**src/rtl/spi_reg_ctrl.sv**
```systemverilog
// SPI frame sequencer and register-bus arbiter: decodes host command/data words into
// bus reads/writes and shares the bus round-robin with one local fabric requester.
module spi_reg_ctrl #(
  parameter int unsigned ADDR_W   = 8,
  parameter int unsigned TIMEOUT  = 255,
  parameter logic [15:0] ERR_WORD = 16'hDEAD
) (
  input  logic              clk,
  input  logic              resetn,
  input  logic              frm_start,
  input  logic              frm_end,
  input  logic              rx_valid,
  input  logic [15:0]       rx_word,
  output logic [15:0]       tx_word,
  input  logic              loc_req,
  input  logic              loc_we,
  input  logic [ADDR_W-1:0] loc_addr,
  input  logic [15:0]       loc_wdata,
  output logic              loc_ack,
  output logic [15:0]       loc_rdata,
  output logic              bus_req,
  output logic              bus_we,
  output logic [ADDR_W-1:0] bus_addr,
  output logic [15:0]       bus_wdata,
  input  logic              bus_ack,
  input  logic [15:0]       bus_rdata,
  output logic [2:0]        err_status,
  input  logic              err_clr
);

  typedef enum logic [1:0] {F_IDLE, F_CMD, F_WR, F_RD} fstate_t;
  typedef enum logic [1:0] {B_IDLE, B_SPI, B_LOC} bstate_t;

  localparam logic [15:0] TO_LAST = 16'(TIMEOUT - 1);

  fstate_t r_fstate, w_fnext;
  bstate_t r_bstate, w_bnext;

  logic [ADDR_W-1:0] r_addr, r_slot_addr, w_addr_nxt, w_cmd_addr;
  logic              r_ainc, r_slot_v, r_slot_we, r_spi_busy, r_tx_ready, r_last_loc;
  logic [15:0]       r_slot_data, r_tcnt, w_rdata;
  logic              w_rx_live, w_occupied, w_cmd, w_wr_load, w_rd_next;
  logic              w_overrun, w_underrun;
  logic              w_spi_pend, w_loc_pend, w_grant_spi, w_grant_loc;
  logic              w_busy, w_tout, w_done, w_spi_done, w_tx_upd;

  // Frame decode; a word coinciding with a frame boundary belongs to neither frame
  assign w_rx_live  = rx_valid && !frm_start && !frm_end;
  assign w_occupied = r_slot_v || r_spi_busy;
  assign w_cmd_addr = rx_word[ADDR_W-1:0];
  assign w_addr_nxt = r_addr + ADDR_W'(r_ainc);
  assign w_cmd      = w_rx_live && (r_fstate == F_CMD);
  assign w_wr_load  = w_rx_live && (r_fstate == F_WR) && !w_occupied;
  assign w_overrun  = w_rx_live && (r_fstate == F_WR) && w_occupied;
  assign w_underrun = w_rx_live && (r_fstate == F_RD) && !r_tx_ready && w_occupied;
  assign w_rd_next  = w_rx_live && (r_fstate == F_RD) && !w_underrun;

  // Bus completion and arbitration
  assign w_busy      = (r_bstate != B_IDLE);
  assign w_tout      = w_busy && !bus_ack && (r_tcnt == TO_LAST);
  assign w_done      = w_busy && (bus_ack || w_tout);
  assign w_rdata     = bus_ack ? bus_rdata : ERR_WORD;
  assign w_spi_done  = (r_bstate == B_SPI) && w_done;
  assign w_spi_pend  = r_slot_v;
  assign w_loc_pend  = loc_req && !loc_ack;
  assign w_grant_spi = (r_bstate == B_IDLE) && w_spi_pend && (!w_loc_pend || r_last_loc);
  assign w_grant_loc = (r_bstate == B_IDLE) && w_loc_pend && (!w_spi_pend || !r_last_loc);
  // Read data is kept only for a live cycle of the frame that is still reading
  assign w_tx_upd    = w_spi_done && r_spi_busy && !bus_we && (r_fstate == F_RD) &&
                       !frm_start && !frm_end;

  always_comb begin
    w_fnext = r_fstate;
    if (frm_end)        w_fnext = F_IDLE;
    else if (frm_start) w_fnext = F_CMD;
    else if (w_cmd)     w_fnext = rx_word[15] ? F_WR : F_RD;
  end

  always_comb begin
    w_bnext = r_bstate;
    case (r_bstate)
      B_IDLE: begin
        if (w_grant_spi)      w_bnext = B_SPI;
        else if (w_grant_loc) w_bnext = B_LOC;
      end
      default: if (w_done) w_bnext = B_IDLE;
    endcase
  end

  always_ff @(posedge clk or negedge resetn) begin
    if (!resetn) begin
      r_fstate    <= F_IDLE;
      r_addr      <= '0;
      r_ainc      <= 1'b0;
      r_slot_v    <= 1'b0;
      r_slot_we   <= 1'b0;
      r_slot_addr <= '0;
      r_slot_data <= '0;
      r_spi_busy  <= 1'b0;
      r_tx_ready  <= 1'b0;
      tx_word     <= '0;
      err_status  <= '0;
    end else begin
      r_fstate   <= w_fnext;
      err_status <= (err_clr ? '0 : err_status) | {w_tout, w_underrun, w_overrun};
      if (w_spi_done) r_spi_busy <= 1'b0;
      if (w_grant_spi) begin
        r_slot_v   <= 1'b0;
        r_spi_busy <= 1'b1;
      end
      if (w_tx_upd) begin
        tx_word    <= w_rdata;
        r_tx_ready <= 1'b1;
      end
      // A restarted frame disowns both the pending slot and any in-flight SPI cycle
      if (frm_start) begin
        r_slot_v   <= 1'b0;
        r_spi_busy <= 1'b0;
        r_tx_ready <= 1'b0;
      end else if (w_cmd) begin
        r_addr     <= w_cmd_addr;
        r_ainc     <= rx_word[14];
        r_tx_ready <= 1'b0;
        if (!rx_word[15]) begin
          r_slot_v    <= 1'b1;
          r_slot_we   <= 1'b0;
          r_slot_addr <= w_cmd_addr;
        end
      end else if (w_wr_load) begin
        r_slot_v    <= 1'b1;
        r_slot_we   <= 1'b1;
        r_slot_addr <= r_addr;
        r_slot_data <= rx_word;
        r_addr      <= w_addr_nxt;
      end else if (w_rd_next) begin
        r_slot_v    <= 1'b1;
        r_slot_we   <= 1'b0;
        r_slot_addr <= w_addr_nxt;
        r_addr      <= w_addr_nxt;
        r_tx_ready  <= 1'b0;
      end
    end
  end

  always_ff @(posedge clk or negedge resetn) begin
    if (!resetn) begin
      r_bstate   <= B_IDLE;
      r_last_loc <= 1'b1;
      r_tcnt     <= '0;
      bus_req    <= 1'b0;
      bus_we     <= 1'b0;
      bus_addr   <= '0;
      bus_wdata  <= '0;
      loc_ack    <= 1'b0;
      loc_rdata  <= '0;
    end else begin
      r_bstate <= w_bnext;
      loc_ack  <= 1'b0;
      if (w_grant_spi) begin
        bus_req    <= 1'b1;
        bus_we     <= r_slot_we;
        bus_addr   <= r_slot_addr;
        bus_wdata  <= r_slot_data;
        r_last_loc <= 1'b0;
        r_tcnt     <= '0;
      end else if (w_grant_loc) begin
        bus_req    <= 1'b1;
        bus_we     <= loc_we;
        bus_addr   <= loc_addr;
        bus_wdata  <= loc_wdata;
        r_last_loc <= 1'b1;
        r_tcnt     <= '0;
      end else if (w_busy) begin
        if (w_done) bus_req <= 1'b0;
        else        r_tcnt  <= r_tcnt + 16'd1;
      end
      if ((r_bstate == B_LOC) && w_done) begin
        loc_ack   <= 1'b1;
        loc_rdata <= w_rdata;
      end
    end
  end

endmodule
```
**config.mk**
```make
export PLATFORM = asap7
export DESIGN_NAME = spi_reg_ctrl
export DESIGN_NICKNAME = d
export VERILOG_FILES = /design/src/rtl/spi_reg_ctrl.sv
export SDC_FILE = /design/constraint.sdc
export NUM_CORES = 1
export LEC_CHECK = 0
export BUFFER_PORTS_ARGS = -buffer_cell BUFx2_ASAP7_75t_R
export CAP_MARGIN = 0
export CORE_UTILIZATION = 31
export CORNER = BC
export DETAILED_ROUTE_END_ITERATION = 16
export HOLD_SLACK_MARGIN = 10.0
export PLACE_DENSITY = 0.55
export SLEW_MARGIN = 30
export SYNTH_ARGS = -nofsm -noshare
export SYNTH_HDL_FRONTEND = slang
export SYNTH_SLANG_ARGS = --single-unit
```
**constraint.sdc**
```tcl
# times in ps, capacitances in fF
create_clock -name clk -period 330 [get_ports clk]
set_input_delay 0 -clock clk [delete_from_list [all_inputs] [get_ports clk]]
set_output_delay 0 -clock clk [all_outputs]
set_load 3 [all_outputs]
```
== Yosys cells after proc, flatten, opt, wreduce, memory -nomap -nowiden ==
Cells that the tools add are included.

* Bits in writable memories: 0
* Register bits after elaboration: 120
* Input bits: 65
* Output and inout bits: 62
* Logic and storage cells: 141
* Memories kept: 0
* Bits in latches: 0
* Memory bits (read-only): 0

* Shifts and indexed selects: 0
* Eq/ne operators: 9
* Magnitude comparators: 0
* $add $sub $neg: 2
* Muxes and demuxes: 51
* Bitwise operators: 3
* Reduce and logical (&&, ||, !) cells: 56
* Multipliers: 0
* Div/mod/pow operators: 0

{| class="wikitable"
|+ Operator list
! cell !! count
|-
| 16-bit two-way mux || 7
|-
| 8-bit two-way mux || 8
|-
| 1-bit two-way mux || 28
|-
| 1-bit logical AND || 25
|-
| 16-bit by 1-bit adder with 16-bit output (second input constant) || 1
|-
| 16-bit by 8-bit equality test with 1-bit output (second input constant) || 1
|-
| 3-bit nonzero test || 5
|-
| 2-bit two-way mux || 7
|-
| 1-bit zero test || 11
|-
| 2-bit AND reduction || 5
|-
| 8-bit by 1-bit adder with 8-bit output || 1
|-
| 2-bit equality test (second input constant) || 3
|-
| 3-bit != test (second input constant) || 2
|-
| 3-bit AND reduction || 2
|-
| 2-bit nonzero test || 3
|-
| 2-bit by 1-bit equality test with 1-bit output (second input constant) || 2
|-
| 1-bit logical OR || 4
|-
| 3-bit two-way mux || 1
|-
| 3-bit OR || 1
|-
| 2-bit zero test || 1
|-
| 2-bit != test (second input constant) || 1
|-
| 1-bit inverter || 2
|}

== Logic depth before layout (Yosys ltp) ==
Gate-level depths: netlist (run 1).

* Word-level depth: 16
* Mapped depth: 8
* Depth with buffers taken out: 5

== Worst setup path after synthesis (run 1) ==
No wires, ideal clock.

* Kind: register -> register
* From: register r_tcnt[1]
* To: register r_tcnt[12]
* Path buffers: 0
* Path slack: 122.6 ps
* Arrival time: 192.7 ps
* Stages on the path, launching flop included: 6
* Clock period less this slack: 207.4 ps
* Cell sequence: DFFASRHQNx1 > OR4x2 > OR5x1 > OR3x2 > XOR2x2 > AND2x2

* Word-level cells in the longest chain between the ends: 6
* Elaborated cells between the ends (all ways): 11
* Those cells by class: add/sub: 1; eq/ne: 2; mux: 4; reduce/logical: 4

{| class="wikitable"
|+ RTL lines
! item !! RTL line !! source
|-
| start, declared || 41 || <nowiki>logic [15:0] r_slot_data, r_tcnt, w_rdata;</nowiki>
|-
| start signal, assigned || 175 || <nowiki>else r_tcnt <= r_tcnt + 16'd1;</nowiki>
|-
| branches (longest 6 deep; another with 16-bit by 1-bit adder with 16-bit output) || n/a ||
|}

Parallel ways; which one is timed is not known. The select of a mux whose other input is x is not followed.
A chain may end at the register's enable or synchronous reset.

== Worst setup path after layout (run 1) ==
* From: register r_bstate[0]
* To: register tx_word[2]

* Word-level cells in the longest chain between the ends: 11
* Elaborated cells between the ends (all ways): 12
* Those cells by class: eq/ne: 1; reduce/logical: 11

{| class="wikitable"
|+ RTL lines
! item !! RTL line !! source
|-
| start, declared || 37 || <nowiki>bstate_t r_bstate, w_bnext;</nowiki>
|-
| start signal, assigned || 157 || <nowiki>r_bstate <= w_bnext;</nowiki>
|-
| 2-bit nonzero test || 59 || <nowiki>assign w_busy = (r_bstate != B_IDLE);</nowiki>
|-
| 1-bit logical AND (2 in a row) || 60 || <nowiki>assign w_tout = w_busy && !bus_ack && (r_tcnt == TO_LAST);</nowiki>
|-
| 1-bit logical OR || 61 || <nowiki>assign w_done = w_busy && (bus_ack || w_tout);</nowiki>
|-
| 1-bit logical AND || 61 ||
|-
| 1-bit logical AND (*) || 63 || <nowiki>assign w_spi_done = (r_bstate == B_SPI) && w_done;</nowiki>
|-
| 1-bit logical AND (*) (4 in a row) || 69 || <nowiki>assign w_tx_upd = w_spi_done && r_spi_busy && !bus_we && (r_fstate == F_RD) &&</nowiki>
|-
| 1-bit logical AND (*) || 70 || <nowiki>!frm_start && !frm_end;</nowiki>
|-
| end signal, assigned || 112 || <nowiki>tx_word <= w_rdata;</nowiki>
|-
| end, declared || 14 || <nowiki>output logic [15:0] tx_word,</nowiki>
|}

Mark *: on every way between the ends. The rest lies on a longest branch, timed or not.

==> impl_results.md, run 1 <==
- Remaining DRCs: 0
- Horizontal extent of the die: 19.0 µm
- Required time at the endpoint of the critical path: 379 ps
- Post-DP HPWL: 1520 µm
- Crit path launch type: flip-flop
- Final RePlAce weighted congestion: 0.528
- Final worst path period need: 267 ps
- Tightest Hold Check Type: input port to flip-flop
- Power per Cell Area: 16,700 mW/mm²
- Combined area of all synthesized cells: 89.8 µm²
- Synth Instances: 628
- Fraction of the mapped netlist area in compound gates: 21.0%
- Detailed Route Iter0 Violations: 161
- Initial core utilization: 31.6%
- Worst rel slew slack: 57.2%
- Maximum Capacitance Violations: 0
- Critical path's slowest cell: DFFASRHQNx1
- Aggregate negative setup slack: 0 ps
- Setup repair after global routing missed its margin: false
- Post-synthesis share of cell area spent on xor and xnor gates: 0.747%
- Gr ovfl total: 0
- Post-layout instance area: 137 µm²
- Number of core rows: 62
- Commonest register cell after synthesis: DFFASRHQNx1
- Syn-to-layout area delta: 52.5%
- Hold buffer count at CTS: 201
- Yosys warning total: 1
- DIE AREA: 362 µm²
- Clock transition at the register clock pins on the worst setup and hold paths after CTS: 12 ps
- Port Buf Inserts: 126
- Async set or reset register ratio after synthesis: 100%
- Total of flip-flops plus latches after synthesis: 120
- Arrival time of the worst setup path: 316 ps
- Number of ports placed on the die boundary: 127
- Global-route wire length before repair: 3540 µm
- Final Hold Vio Count: 0
- Unique masters post-synth: 41
- Critical Path Fanout Max: 26
- Commonest non-fill, non-tap cells in the layout: 470 x BUFx2, 121 x INVx1, 120 x DFFASRHQNx1, 120 x TIEHIx1, 63 x AO21x1
- DRT antenna net count: 0
- Crit end category: flip-flop
- Synthesized-area fraction occupied by and/or/nand/nor cells: 18.4%
- Clock root buffer: BUFx4
- Maximum clock frequency: 3.74 GHz
- Sequential area share after synthesis: 50.7%
- Type of the setup path with the least slack: flip-flop to flip-flop
- Detailed-router iteration count before antenna repair: 4
- Largest net degree at the start of global routing: 65
- Leakage Power: 72.0 nW
- Largest vdd supply drop: 4750 µV
- Number of buffers added by the clock tree synthesis step: 17
- Critical Path, Cell by Cell: NAND2x2 > AND3x1 > AO31x2 > NAND2x1 > AOI21x1 > BUFx2
- Leading cell type in the layout, fill and taps excluded: BUFx2
- CTS Buffer Depth: 2
- Total wire length after detailed routing: 2340 µm
- Adder and majority cell fraction of the synthesized area: 0%
- Antenna diodes: 0
- Largest incremental delay on the critical path: 61 ps
- Placeable Area: 284 µm²
- Clk Latency, worst-skew pair: 62 ps
- Die height: 19.0 µm
- Number of H-tree levels: 4
- Fin. max-slew vios: 0
- Final worst path period share: 81.0%
- Vias: 8,085
- Cell area reported after detailed placement: 106 µm²
- Setup violations, final: 0
- Via-to-Cell Ratio: 6.00
- Slew @ Worst Pin: 137 ps
- Worst Clk Skew: 4.04 ps
- Average cell area after synthesis: 0.143 µm²
- Hold slack: 10.9 ps
- Post-cts sizing count: 0
- Fraction of final layout cells sized beyond drive strength 1: 48.8%
- GR Util All Layers: 7.60%
- Clock tree from TritonCTS: built
- Combinational family with the most area after synthesis: compound AO/OA/AOI/OAI gates
- Net total in the final layout: 1,276
- Number of clock sinks: 120
- Per-cell routed wire length: 1.73 µm
- Postcts setup bufs: 0
- Vias in the first global route: 7,028
- Final total power: 2.28 mW
- Outcome: completed
stage by stage:
step | setup slack, ps | std cells | utilization (%)
floorplan | 123 | 747 | -
global placement | 80.0 | 969 | 37.2
detailed placement | 77.0 | 969 | 37.2
CTS | 62.6 | 1202 | 44.3
global route | 53.2 | 1348 | 48.2
finish | 62.6 | 1348 | 48.2
registers in the layout, indices dropped and copies added (netlist names), 2 cells and up:
signal / flops
r_slot_addr: 8
tx_word: 16
r_fstate: 2
r_tcnt: 16
loc_rdata: 16
r_bstate: 2
err_status: 3
bus_wdata: 16
bus_addr: 8
r_addr: 8
r_slot_data: 16
final timing paths:
check                                from              to  slack (ps)  depth (start not counted)
min in group asynchronous          resetn   loc_rdata[10]          20                          8
max reg2reg                   r_bstate[0]      tx_word[2]          63                          6
min reg2reg                r_slot_addr[4]  r_slot_addr[4]          38                          1
min                            rx_word[3]  r_slot_data[3]          11                          7
max in group asynchronous          resetn      r_last_loc         237                          9
max                           r_bstate[0]      tx_word[2]          63                          6
area by class of cell:
| class | instances | area, µm² |
|---|---|---|
| Inverter | 121 | 5.29 |
| Sequential cell | 120 | 45.5 |
| Tap cell | 124 | 3.62 |
| Tie cell | 120 | 5.25 |
| Timing Repair Buffer | 481 | 35.7 |
| Clock buffer | 19 | 3.83 |
| Multi-Input combinational cell | 350 | 36.0 |
| Clock inverter | 13 | 1.74 |
| Fill cell | 1442 | 147 |
cells by family (layout without fill, tap and decap cells):
kind of cell           Yosys count  after routing
other                            1            120
AO/OA/AOI/OAI                  170            170
buffers and inverters          157            634
AND/OR/NAND/NOR                176            176
XOR/XNOR                         4              4
flip-flops                     120            120
layer usage:
metal	track usage [%]	vias up	wire, µm
M7	0	-	0
M6	0	0	0
M5	2.69	0	92
M4	1.94	107	168
M3	15.2	429	1190
M2	17.4	4409	885
M1	-	3140	-
synthesized netlist by cell type (3+ instances only):
| cell | instances | area (µm²) |
|---|---|---|
| AOI21x1 | 18 | 2.10 |
| OR5x1 | 4 | 0.467 |
| INVx1 | 121 | 5.29 |
| AO22x1 | 3 | 0.394 |
| AND2x2 | 14 | 1.22 |
| BUFx3 | 7 | 0.612 |
| OAI21x1 | 12 | 1.40 |
| BUFx4f | 3 | 0.350 |
| AND3x1 | 40 | 3.50 |
| AO21x1 | 63 | 5.51 |
| OR2x2 | 8 | 0.700 |
| NOR2x1 | 27 | 2.36 |
| AOI22x1 | 17 | 2.48 |
| OA21x2 | 11 | 1.12 |
| OR4x1 | 4 | 0.408 |
| OA22x2 | 3 | 0.437 |
| OR3x1 | 39 | 3.41 |
| DFFASRHQNx1 | 120 | 45.5 |
| NAND2x1 | 21 | 1.84 |
| OA211x2 | 33 | 3.85 |
| AND4x1 | 4 | 0.408 |
| BUFx2 | 25 | 1.82 |
power by group:
part           internal [mW]  total (mW)  switching [mW]
Sequential             0.677       0.775          0.0977
Clock                  0.356       0.635           0.279
Combinational          0.443       0.871           0.428
critical path, delay by kind of cell (launching register included):
| kind | cells | cell delay [ps] |
|---|---|---|
| AO/OA/AOI/OAI | 2 | 45 |
| buffers and inverters | 1 | 16 |
| flip-flops | 1 | 61 |
| AND/OR/NAND/NOR | 3 | 126 |
Power figures use the tool's default switching activity.
==> run 2, diff against run 1 <==
--- a/config.mk
+++ b/config.mk
@@ -11,7 +11,7 @@
 export CORNER = BC
 export DETAILED_ROUTE_END_ITERATION = 16
 export HOLD_SLACK_MARGIN = 10.0
-export PLACE_DENSITY = 0.55
+export PLACE_DENSITY = 0.57
 export SLEW_MARGIN = 30
 export SYNTH_ARGS = -nofsm -noshare
 export SYNTH_HDL_FRONTEND = slang
==> constraint.sdc (replaced) <==
# times in ps, capacitances in fF
create_clock -name clk -period 230 [get_ports clk]
set_input_delay 0 -clock clk [delete_from_list [all_inputs] [get_ports clk]]
set_output_delay 0 -clock clk [all_outputs]
set_load 3 [all_outputs]
==> run 2 against run 1 <==
Net effect: global-route usage shrank 0.052 points; sequential cell count unchanged; cell count rose by 1.3%; sequential share of layout area shrank 0.14 points; design area rose by 0.44%; sequential power rose by 42%; routed wire length increased by 2.4%; register-to-register slack got worse by 59 ps; die area stayed put; largest power group unchanged; power is 41% higher; first-iteration DRC count increased by 65%; worst setup slack got worse by 59 ps.
==> impl_results.md, run 2 (same netlist as run 1, synthesis figures left out) <==
- Worst rel slew slack: 45.6% (was 57.2%)
- Vias in the first global route: 7,008 (was 7,028)
- Critical path's slowest cell: DFFASRHQNx1 (unchanged)
- Worst Clk Skew: 4.72 ps (was 4.04 ps)
- Clock root buffer: BUFx4 (unchanged)
- Crit end category: flip-flop (unchanged)
- Number of standard cells in the final layout excluding fillers: 1,365 (was 1,348)
- Die height: 19.0 µm (unchanged)
- Net total in the final layout: 1,293 (was 1,276)
- Syn-to-layout area delta: 53.2% (was 52.5%)
- Maximum Capacitance Violations: 0 (unchanged)
- Crit path launch type: flip-flop (unchanged)
- Type of the setup path with the least slack: flip-flop to flip-flop (unchanged)
- Horizontal extent of the die: 19.0 µm (unchanged)
- Setup repair after global routing missed its margin: false (unchanged)
- Remaining DRCs: 0 (unchanged)
- Global-route wire length before repair: 3500 µm (was 3540 µm)
- Clock transition at the register clock pins on the worst setup and hold paths after CTS: 12 ps (about the same)
- Antenna diodes: 0 (unchanged)
- M4 routed WL: 167 µm (was 168 µm)
- Largest incremental delay on the critical path: 52 ps (was 61 ps)
- Hold buffer count at CTS: 205 (was 201)
- Outcome: completed (unchanged)
- Number of core rows: 62 (unchanged)
- Per-cell routed wire length: 1.75 µm (was 1.73 µm)
- Initial core utilization: 31.6% (unchanged)
- Post-cts sizing count: 0 (unchanged)
- Setup violations, final: 0 (unchanged)
- Detailed-router iteration count before antenna repair: 6 (was 4)
- Largest net degree at the start of global routing: 45 (was 65)
- Aggregate negative setup slack: 0 ps (unchanged)
- Final worst path period need: 226 ps (was 267 ps)
- Clk Latency, worst-skew pair: 63 ps (was 62 ps)
- Slew @ Worst Pin: 174 ps (was 137 ps)
- Arrival time of the worst setup path: 274 ps (was 316 ps)
- GR Util All Layers: 7.55% (was 7.60%)
- Gr ovfl total: 0 (unchanged)
- Cell family with the largest share of critical-path delay: simple AND/OR/NAND/NOR gates (unchanged)
- Final worst path period share: 98.2% (was 81.0%)
- Critical Path, Cell by Cell: AND4x1 > AND3x1 > AO31x2 > NAND2x2 > AOI22x1 > BUFx2 (was NAND2x2 > AND3x1 > AO31x2 > NAND2x1 > AOI21x1 > BUFx2)
- Total wire length after detailed routing: 2390 µm (was 2340 µm)
- Vias: 8,180 (was 8,085)
- Post-DP HPWL: 1530 µm (was 1520 µm)
- Postcts setup bufs: 0 (unchanged)
- Commonest non-fill, non-tap cells in the layout: 474 x BUFx2, 121 x INVx1, 120 x DFFASRHQNx1, 120 x TIEHIx1, 63 x AO21x1 (was 470 x BUFx2, 121 x INVx1, 120 x DFFASRHQNx1, 120 x TIEHIx1, 63 x AO21x1)
- Tightest Hold Check Type: input port to asynchronous set/reset pin (was input port to flip-flop)
- Detailed Route Iter0 Violations: 266 (was 161)
- Port Buf Inserts: 126 (unchanged)
- Largest vdd supply drop: 7550 µV (was 4750 µV)
- Number of buffers added by the clock tree synthesis step: 17 (unchanged)
- DIE AREA: 362 µm² (unchanged)
- Routed wire length on M3: 1240 µm (was 1190 µm)
- Number of ports placed on the die boundary: 127 (unchanged)
- Via-to-Cell Ratio: 5.99 (was 6.00)
- Fraction of final layout cells sized beyond drive strength 1: 49.5% (was 48.8%)
- CTS Buffer Depth: 2 (unchanged)
- Bufs and invs on worst path: 1 (unchanged)
- Number of H-tree levels: 4 (unchanged)
- M2 wire length: 854 µm (was 885 µm)
- Hold slack: 12.2 ps (was 10.9 ps)
- Required time at the endpoint of the critical path: 278 ps (was 379 ps)
- DRT antenna net count: 0 (unchanged)
- Clock tree from TritonCTS: built (unchanged)
- Number of clock sinks: 120 (unchanged)
- Fin. max-slew vios: 0 (unchanged)
- Power per Cell Area: 23,300 mW/mm² (was 16,700 mW/mm²)
- Maximum clock frequency: 4.43 GHz (was 3.74 GHz)
- Final RePlAce weighted congestion: 0.560 (was 0.528)
- Placeable Area: 284 µm² (unchanged)
- Inst Count DP: 985 (was 969)
- Leakage Power: 72.9 nW (was 72.0 nW)
- Final Hold Vio Count: 0 (unchanged)
- Critical Path Fanout Max: 17 (was 26)
- Leading cell type in the layout, fill and taps excluded: BUFx2 (unchanged)
run 2: worst register-to-register path: stages, from the launching register on:
cell and delay [ps]:
DFFASRHQNx1 52, AND4x1 31, AND3x1 26, AO31x2 28, NAND2x2 27, AOI22x1 31, BUFx2 17
run 2: layout make-up:
type,count,area [µm²]
tie cells,120,5.25
flip-flops and latches,120,45.5
repair buffers,498,36.8
multi-input cells,350,36.0
fillers,1422,146
clock inverters,12,1.11
clock buffers,20,3.91
inverters,121,5.29
well taps,124,3.62
run 2: through the flow:
step	setup slack [ps]	util [%]	total power [mW]	instance area, µm²
after floorplan	22.6	-	1.81	95.0
after global placement	23.1	37.8	2.11	107
after CTS	6.32	44.8	3.13	127
after detailed placement	20.7	37.8	2.12	107
after global routing	0.616	48.5	3.30	138
final	4.05	48.5	3.21	138
run 2: worst paths after layout:
path / startpoint / to / slack [ps] / cells after the start
min: resetn / r_tcnt[4] / 12 / 7
max: r_tcnt[13] / loc_rdata[3] / 4 / 6
max reg2reg: r_tcnt[13] / loc_rdata[3] / 4 / 6
min reg2reg: r_slot_addr[6] / r_slot_addr[6] / 39 / 1
min in group clk: loc_wdata[0] / bus_wdata[0] / 13 / 8
max in group asynchronous: resetn / r_last_loc / 143 / 6
run 2: metal layers:
layer  vias to the layer above  track usage, %  share of wire [%]
M1                        3175               -                  -
M2                        4419            16.7                 36
M3                         455            15.1                 52
M4                         131            1.94                7.0
M5                           0            3.35                5.6
M6                           0               0                  0
M7                           -               0                  0
run 2: report_power, final:
group          switching [mW]  total [mW]  internal, mW
Sequential              0.124        1.10         0.973
Combinational           0.625        1.23         0.600
Clock                   0.375       0.883         0.509
Total                    1.12        3.21          2.08
==> run 3, diff against run 2 <==
--- a/config.mk
+++ b/config.mk
@@ -12,7 +12,8 @@
 export DETAILED_ROUTE_END_ITERATION = 16
 export HOLD_SLACK_MARGIN = 10.0
 export PLACE_DENSITY = 0.57
-export SLEW_MARGIN = 30
+export SETUP_SLACK_MARGIN = 15.0
+export SLEW_MARGIN = 20
 export SYNTH_ARGS = -nofsm -noshare
 export SYNTH_HDL_FRONTEND = slang
 export SYNTH_SLANG_ARGS = --single-unit
==> run 3 against run 2 <==
Net effect: utilization shrank 0.15 points; register-to-register slack gained 14 ps; via count grew 0.66%; clock power is essentially flat; largest power group unchanged.
==> impl_results.md, run 3 (same netlist as run 1, synthesis figures left out) <==
- Register Area: 45.5 µm² (unchanged)
- Leading cell type in the layout, fill and taps excluded: BUFx2 (unchanged)
- Syn-to-layout area delta: 52.7% (was 53.2%)
- Fraction of final layout cells sized beyond drive strength 1: 49.3% (was 49.5%)
- Number of standard cells in the final layout excluding fillers: 1,356 (was 1,365)
- Slew @ Worst Pin: 171 ps (was 174 ps)
- Final worst path period need: 212 ps (was 226 ps)
- Gr ovfl total: 0 (unchanged)
- Area of combinational cells with multiple inputs: 36.1 µm² (was 36.0 µm²)
- Number of H-tree levels: 4 (unchanged)
- Leakage Power: 72.7 nW (was 72.9 nW)
- Detailed-router iteration count before antenna repair: 5 (was 6)
- Core Util, Final: 48.3% (was 48.5%)
- Power per Cell Area: 22,800 mW/mm² (was 23,300 mW/mm²)
- Required time at the endpoint of the critical path: 287 ps (was 278 ps)
- Net total in the final layout: 1,284 (was 1,293)
- GR Util All Layers: 7.49% (was 7.55%)
- Maximum clock frequency: 4.71 GHz (was 4.43 GHz)
- Commonest non-fill, non-tap cells in the layout: 459 x BUFx2, 121 x INVx1, 120 x DFFASRHQNx1, 120 x TIEHIx1, 63 x AO21x1 (was 474 x BUFx2, 121 x INVx1, 120 x DFFASRHQNx1, 120 x TIEHIx1, 63 x AO21x1)
- Final RePlAce weighted congestion: 0.560 (unchanged)
- Crit end category: flip-flop (unchanged)
- Setup repair after global routing missed its margin: true (was false)
- Crit path launch type: flip-flop (unchanged)
- Worst Clk Skew: 4.79 ps (was 4.72 ps)
- Number of core rows: 62 (unchanged)
- Fin. max-slew vios: 0 (unchanged)
- Fraction of power spent switching nets: 35.3% (was 35.1%)
- Arrival time of the worst setup path: 269 ps (was 274 ps)
- Port Buf Inserts: 126 (unchanged)
- Largest incremental delay on the critical path: 51 ps (was 52 ps)
- Clock transition at the register clock pins on the worst setup and hold paths after CTS: 12 ps (about the same)
- Antenna diodes: 0 (unchanged)
- Switching power of the nets: 1.10 mW (was 1.12 mW)
- Critical Path Fanout Max: 32 (was 17)
- Worst Reg2Reg Path Length in Cells: 6 (unchanged)
- Vias: 8,234 (was 8,180)
- Die height: 19.0 µm (unchanged)
- Largest net degree at the start of global routing: 45 (unchanged)
- Power share of the combinational group: 36.7% (was 38.2%)
- Sequential power share: 35.0% (was 34.2%)
- Part of the total power dissipated in the clock network: 28.3% (was 27.6%)
- Via-to-Cell Ratio: 6.07 (was 5.99)
- Setup violations, final: 0 (unchanged)
- Cell family with the largest share of critical-path delay: simple AND/OR/NAND/NOR gates (unchanged)
- Reg-to-Reg Start: r_slot_v (was r_tcnt[13])
- Clock tree from TritonCTS: built (unchanged)
- Bufs and invs on worst path: 2 (was 1)
- DRT antenna net count: 0 (unchanged)
- Clock root buffer: BUFx4 (unchanged)
- Maximum Capacitance Violations: 0 (unchanged)
- Post-DP HPWL: 1530 µm (unchanged)
- Worst R2R End: r_slot_data[2] (was loc_rdata[3])
- Critical path's slowest cell: DFFASRHQNx1 (unchanged)
- Type of the setup path with the least slack: flip-flop to flip-flop (unchanged)
- Cell internal pwr: 2.02 mW (was 2.08 mW)
- Worst rel slew slack: 46.7% (was 45.6%)
- Final total power: 3.12 mW (was 3.21 mW)
- Placeable Area: 284 µm² (unchanged)
- Aggregate negative setup slack: 0 ps (unchanged)
- Final Hold Vio Count: 0 (unchanged)
- Horizontal extent of the die: 19.0 µm (unchanged)
- Vias in the first global route: 6,965 (was 7,008)
- Total of fill cells in the finished design: 1,403 (was 1,422)
- Outcome: completed (unchanged)
- CTS Buffer Depth: 2 (unchanged)
- Detailed Route Iter0 Violations: 198 (was 266)
- Largest vdd supply drop: 7740 µV (was 7550 µV)
- Initial core utilization: 31.6% (unchanged)
- Per-cell routed wire length: 1.76 µm (was 1.75 µm)
- Critical Path, Cell by Cell: AND2x2 > AND4x1 > BUFx3 > BUFx10 > NOR2x1 > AO21x1 (was AND4x1 > AND3x1 > AO31x2 > NAND2x2 > AOI22x1 > BUFx2)
- Tightest Hold Check Type: input port to asynchronous set/reset pin (unchanged)
- Clk Latency, worst-skew pair: 63 ps (about the same)
- Total wire length after detailed routing: 2380 µm (was 2390 µm)
- DIE AREA: 362 µm² (unchanged)
- Number of clock sinks: 120 (unchanged)
- Number of buffers added by the clock tree synthesis step: 17 (unchanged)
- Inst Count DP: 985 (unchanged)
- Register-to-register path setup slack: 18 ps (was 4 ps)
- Final worst path period share: 92.3% (was 98.2%)
- Remaining DRCs: 0 (unchanged)
- Number of ports placed on the die boundary: 127 (unchanged)
- Global-route wire length before repair: 3470 µm (was 3500 µm)
[run 3: cell types whose count changed in the layout (fill, tap and decap cells not counted)]
cell / before / now
BUFx10: 16 / 17
BUFx2: 474 / 459
BUFx3: 22 / 28
BUFx6f: 3 / 2
NAND2x1: 21 / 20
NAND2x2: 2 / 3
OR5x1: 4 / 3
OR5x2: 0 / 1
[run 3: area by class of cell]
cell class | count | area share, %
flip-flops and latches | 120 | 33.2
inverters | 121 | 3.86
clock inverters | 12 | 0.808
tie cells | 120 | 3.83
multi-input cells | 350 | 26.3
repair buffers | 489 | 26.5
well taps | 124 | 2.64
clock buffers | 20 | 2.85
[run 3: power groups by stage]
stage	combinational (mW)	sequential (mW)	clock, mW
floorplan	0.707	1.10	0
global route	1.19	1.10	0.923
CTS	1.09	1.09	0.893
detailed placement	1.01	1.11	0
global placement	1.01	1.11	0
finish	1.15	1.09	0.884
[run 3: worst max path at each step]
stage | start | endpoint | slack (ps) | cells past startpoint
2_1_floorplan | r_tcnt[1] | r_tcnt[12] | 23 | 5
3_3_place_gp | r_addr[3] | r_addr[7] | 23 | 5
3_5_place_dp | r_addr[3] | r_addr[7] | 21 | 5
4_1_cts | r_addr[3] | r_addr[7] | 17 | 5
5_1_grt | r_slot_v | r_slot_data[10] | 12 | 6
6_report | r_slot_v | r_slot_data[2] | 18 | 6
[run 3: repair_timing]
item | CTS | global route
hold endpoints to repair | 237 | 51
hold buffers | 204 | 129
gates resized for setup | 0 | 3
setup buffers | 0 | 6
setup endpoints to repair | 0 | 25
[run 3: metrics by stage]
step	hold WS [ps]	instance area (µm²)	setup WS (ps)
6_report	11.6	137	17.7
5_1_grt	10.0	137	11.8
4_1_cts	-31.1	127	16.6
3_5_place_dp	12.3	107	20.7
3_3_place_gp	11.6	107	23.1
2_1_floorplan	-25.8	95.0	22.6
[run 3: routing by layer]
layer / routed length, µm / up-vias / GRT usage (%)
M1: - / 3157 / -
M5: 138 / 0 / 3.29
M7: 0 / - / 0
M4: 166 / 134 / 1.89
M2: 865 / 4459 / 16.6
M3: 1210 / 484 / 14.9
M6: 0 / 0 / 0
[run 3: worst register-to-register path, delay by kind of cell (launching register included)]
| family | cells | stage delay [ps] |
|---|---|---|
| buffers and inverters | 2 | 68 |
| AOI/OAI and AO/OA | 1 | 17 |
| and+or+nand+nor | 3 | 71 |
| DFF | 1 | 51 |
